--- src/rtl/seg_dac_encoder.sv ---
// Registered segmented DAC code encoder: unary thermometer MSBs plus binary LSBs.
// Define SEG_DAC_DWA_EN to enable data-weighted-averaging rotation of the unary elements.
module seg_dac_encoder #(
   parameter int unsigned  CODE_W = 8,
   parameter int unsigned  MSB_W  = 3,
   localparam int unsigned LSB_W  = CODE_W - MSB_W,
   localparam int unsigned T      = (1 << MSB_W) - 1
) (
   input  logic              clk,
   input  logic              rst,
   input  logic              in_valid,
   input  logic [CODE_W-1:0] code_in,
   input  logic              ptr_clr,
   output logic              out_valid,
   output logic [T-1:0]      therm_out,
   output logic [LSB_W-1:0]  lsb_out,
   output logic [MSB_W-1:0]  ptr_out
);

   logic [MSB_W-1:0] k;
   logic [MSB_W-1:0] base;
   logic [MSB_W-1:0] ptr_q;
   logic [T-1:0]     mask;
   logic [T-1:0]     therm_nxt;
   logic [2*T-1:0]   dbl;

   assign k = code_in[CODE_W-1:LSB_W];

   always_comb begin
      mask = '0;
      for (int i = 0; i < int'(T); i++) begin
         mask[i] = (MSB_W'(i) < k);
      end
      // Rotate left by base within T bits: both copies shifted, upper half is the wrap.
      dbl       = {mask, mask} << base;
      therm_nxt = dbl[2*T-1:T];
   end

`ifdef SEG_DAC_DWA_EN
   logic [MSB_W:0]   sum;
   logic [MSB_W:0]   sum_wrap;
   logic [MSB_W-1:0] ptr_nxt;

   always_comb begin
      base     = ptr_clr ? '0 : ptr_q;
      sum      = {1'b0, base} + {1'b0, k};
      sum_wrap = (sum >= (MSB_W+1)'(T)) ? sum - (MSB_W+1)'(T) : sum;
      ptr_nxt  = sum_wrap[MSB_W-1:0];
   end

   always_ff @(posedge clk or posedge rst) begin
      if (rst) begin
         ptr_q <= '0;
      end else if (in_valid) begin
         ptr_q <= ptr_nxt;
      end else if (ptr_clr) begin
         ptr_q <= '0;
      end
   end
`else
   logic unused_ptr_clr;

   assign unused_ptr_clr = ptr_clr;
   assign base           = '0;
   assign ptr_q          = '0;
`endif

   always_ff @(posedge clk or posedge rst) begin
      if (rst) begin
         out_valid <= 1'b0;
         therm_out <= '0;
         lsb_out   <= '0;
      end else begin
         out_valid <= in_valid;
         if (in_valid) begin
            therm_out <= therm_nxt;
            lsb_out   <= code_in[LSB_W-1:0];
         end
      end
   end

   assign ptr_out = ptr_q;

endmodule

--- config.mk ---
export PLATFORM = ihp-sg13g2
export DESIGN_NAME = seg_dac_encoder
export DESIGN_NICKNAME = d
export VERILOG_FILES = /design/src/rtl/seg_dac_encoder.sv
export SDC_FILE = /design/constraint.sdc
export NUM_CORES = 1
export LEC_CHECK = 0
export ABC_AREA = 0
export BUFFER_PORTS_ARGS = -buffer_cell sg13g2_buf_2
export CORE_AREA = 22 22 85 88
export CTS_CLUSTER_DIAMETER = 150
export DETAILED_ROUTE_END_ITERATION = 12
export DIE_AREA = 0 0 107 110
export MAX_ROUTING_LAYER = Metal4
export PLACE_DENSITY_LB_ADDON = 0.3
export SYNTH_ARGS = -nofsm -noshare
export SYNTH_HDL_FRONTEND = slang
export SYNTH_SLANG_ARGS = --single-unit
--- constraint.sdc ---
create_clock -name clk -period 0.8 [get_ports clk]
set_input_delay 0.12 -clock clk [delete_from_list [all_inputs] [get_ports clk]]
set_output_delay 0.12 -clock clk [all_outputs]
set_load 0.03 [all_outputs]
==> Word-level counts from Yosys, hierarchy flattened <==
Cells that the tools add are included.
{ "op_classes": {"magnitude_cmp": 7} }
{ "ops": {"columns": ["cell", "count"], "rows": [
  ["$lt A3 B3 Y1 const A", 3],
  ["$lt A1 B3 Y1 const A", 2],
  ["$lt A2 B3 Y1 const A", 2]
]} }
{ "totals": {"input_bits": 12, "register_bits": 13, "output_inout_bits": 16, "wordCells": 10} }

==> Logic depth before layout (Yosys ltp) <==
{ "logic_depth": {"ltp_word": 1, "ltp_mapped": 4, "depth_no_buf": 2} }

==> Least setup slack after synthesis <==
OpenSTA, ideal clock, no wires.
{ "synth_timing": {"kind": "reg-to-reg", "startpoint": "register, netlist name lsb_out[0]", "endpoint": "register lsb_out[0]", "stages_incl_launch_ff": 2, "path_buffers": 0, "slack_ns": 0.300, "t_arrival_ns": 0.383, "required_time_ns": 0.682, "setup_time_ns": 0.118, "synth_period_minus_slack_ns": 0.500, "path_cell_list": "dfrbpq_1 -> mux2_2"} }
{ "synth_rtl": {"columns": ["element", "line", "rtl"], "rows": [
  ["end signal, assigned", "77", "lsb_out <= code_in[LSB_W-1:0];"],
  ["end, declared", "16", "output logic [LSB_W-1:0] lsb_out,"]
]} }

==> Final worst setup path <==
{ "layout_timing": {"startpoint": "register therm_out[4]", "endpoint": "output therm_out[4]"} }
{ "layout_rtl": {"columns": ["element", "line", "rtl"], "rows": [
  ["start, declared", "15", "output logic [T-1:0] therm_out,"],
  ["start signal, assigned", "76", "therm_out <= therm_nxt;"]
]} }
No word-level cell between the ends.

==> impl_metrics.env <==
export IMPL_grt_use_total_pct=3.40
export IMPL_grt_overflow_total=0
export IMPL_postRouteAntennaNets=0
export IMPL_syn_to_final_growth_pct=20.7
export IMPL_slew_headroom_pct=94.6
export IMPL_path_cells="buf_2"
export IMPL_crit_buf_inv=1
export IMPL_cts_buffer_depth=2
export IMPL_setup_violations=0
export IMPL_pin_count=28
export IMPL_rsz0062_at_grt="false"
export IMPL_rows=17
export IMPL_path_class="reg2out"
export IMPL_antenna_found_initial=0
export IMPL_cts_sinks=13
export IMPL_maxCapViolCount=0
export IMPL_die_h_um=110
export IMPL_path_clk_slew_ps=70
export IMPL_postCtsHoldBufs=0
export IMPL_min_period_ps=611
export IMPL_cp_start_kind="flip-flop"
export IMPL_cts_resized_gates=0
export IMPL_outcome="finished, final reports clean"
export IMPL_dp_hpwl_um=1700
export IMPL_place_congestion=0.608
export IMPL_post_route_period_util_pct=76.4
export IMPL_grt_pass1_vias=449
export IMPL_drive_gt1_share_pct=45.3
export IMPL_cts_tree="done"
export IMPL_final_max_slew_viol_count=0
export IMPL_endpoint_kind="output pin"
export IMPL_nFillCells=269
export IMPL_drt_pre_antenna_iters=3
export IMPL_cp_required_ps=680
export IMPL_initialDrtViolationCount=8
export IMPL_start_util_pct=25.6
export IMPL_p_per_area_mw_per_mm2=1060
export IMPL_cp_arrival_ps=490
export IMPL_synthesis_area_mm2=0.00103
export IMPL_p_sw_share_pct=19.0
export IMPL_pwr_share_clk_pct=15.3
export IMPL_clock_latency_ps=170
export IMPL_ir_drop_mv=2.67
export IMPL_finalHoldViolations=0
export IMPL_slowest_delay_ps=200
export IMPL_mostFrequentLayoutCells="buf_2 (27), dfrbpq_1 (13), o21ai_1 (6), inv_1 (6), mux2_2 (5)"
export IMPL_pwr_share_seq_pct=70.1
export IMPL_synth_distinct_cells=14
export IMPL_fin_worst_skew_ps=0
export IMPL_yosysSeqAreaShare_pct=61.7
export IMPL_synth_warnings=1
export IMPL_postLayoutCellArea_mm2=0.00125
export IMPL_cts_setup_buffers=0
export IMPL_comb_power_share_pct=14.6
export IMPL_final_core_util_pct=30.8
export IMPL_n_antenna_cell=0
export IMPL_wl_per_cell_um=26.5
export IMPL_grt_pass1_wl_um=2900
export IMPL_dieWidth_um=107
export IMPL_grt_max_degree=9
export IMPL_crit_family="flip-flops"
export IMPL_slowest_stage="dfrbpq_1"
export IMPL_htreeDepth=1
export IMPL_hold_ws_ps=99.1
export IMPL_drt_total_wl_um=1990
export IMPL_finalSetupTns_ps=0
export IMPL_dieArea_mm2=0.0118
export IMPL_path_max_fanout=2
export IMPL_drv_fanout=0
export IMPL_tap_cells=0
export IMPL_dpl_cell_area_mm2=0.00121
export IMPL_p_switching_mw=0.252
export IMPL_via_count=381
export IMPL_cts_made_buffers=3
export IMPL_nNetsFinal=88
export IMPL_final_cells=75
export IMPL_core_area_mm2=0.00404
export IMPL_tightest_slew_ps=135
export IMPL_intPower_mw=1.07
export IMPL_port_buffers=23
export IMPL_clock_fmax_mhz=1640
export IMPL_cts_root_buf="buf_2"
export IMPL_p_leak_nw=182
export IMPL_routed_via_density=5.08
export IMPL_synthCells=46
export IMPL_syn_area_per_cell_um2=22.4
export IMPL_holdCritPathClass="in2reg"
export IMPL_ys_ff_latch=13
export IMPL_final_common_cell="buf_2"
export IMPL_drcViolationCount=0
export IMPL_dp_cells=71
[worst paths after layout]
path	depth (start not counted)	slack (ps)	to	start
worst max-delay path	1	190	therm_out[4]	therm_out[4]
worst min register to register	2	300	therm_out[6]	therm_out[6]
min in group asynchronous	2	250	lsb_out[3]	rst
worst min-delay path	1	100	out_valid	in_valid
max in group asynchronous	3	400	therm_out[4]	rst
worst max register to register	1	370	lsb_out[0]	lsb_out[0]
[cell type report]
type	instances	area, um^2	share of cell area, %
flip-flops and latches	13	637	51.1
repair buffers	28	279	22.4
multi-input cells	22	249	19.9
clock buffers	3	27.2	2.18
inverters	5	27.2	2.18
tie cells	3	21.8	1.75
clock inverters	1	5.44	0.437
[cell families after synthesis]
group           count (synthesis)  share of synthesized area [%]
flops                          13                           61.7
buf+inv                        10                           13.5
compound gates                  9                           7.91
simple gates                    8                           6.50
mux                             5                           9.67
other cells                     1                          0.703
[through the flow]
step / total power [mW] / worst slack (ps)
after detailed placement: 1.14 / 118
after global placement: 1.14 / 138
final: 1.33 / 189
after floorplan: 1.07 / 287
after CTS: 1.34 / 172
after global routing: 1.37 / 143
[sequential cells by signal (all words and copies together) (netlist names)]
| register | cells |
|---|---|
| lsb_out | 5 |
| therm_out | 7 |
| out_valid | 1 |
[Yosys cell counts]
cell type / count / area share (%)
inv_1: 5 / 2.6
dfrbpq_1: 13 / 62
buf_1: 3 / 2.1
a21oi_1: 3 / 2.6
o21ai_1: 6 / 5.3
nand3_1: 1 / 0.88
tielo: 1 / 0.70
nor3_1: 1 / 0.88
nand4_1: 1 / 1.1
nor2_1: 3 / 2.1
nand2b_1: 1 / 0.88
nand2_1: 1 / 0.70
buf_16: 2 / 8.8
mux2_2: 5 / 9.7
[per-layer routing]
layer	up-vias	routed length (um)	global-route usage (%)	part of all wire (%)
Metal1	214	-	-	-
Metal2	165	901	5.11	45
Metal3	2	1090	4.71	55
Metal4	0	1	0	0.050
Metal5	-	0	-	0
[power groups by stage]
stage / Clock (mW) / Sequential [mW] / Combinational [mW]
2_1_floorplan: 0 / 0.995 / 0.0792
3_3_place_gp: 0 / 0.944 / 0.197
3_5_place_dp: 0 / 0.945 / 0.199
4_1_cts: 0.216 / 0.929 / 0.200
5_1_grt: 0.233 / 0.930 / 0.211
6_report: 0.203 / 0.929 / 0.194
Power figures use the tool's default switching activity.
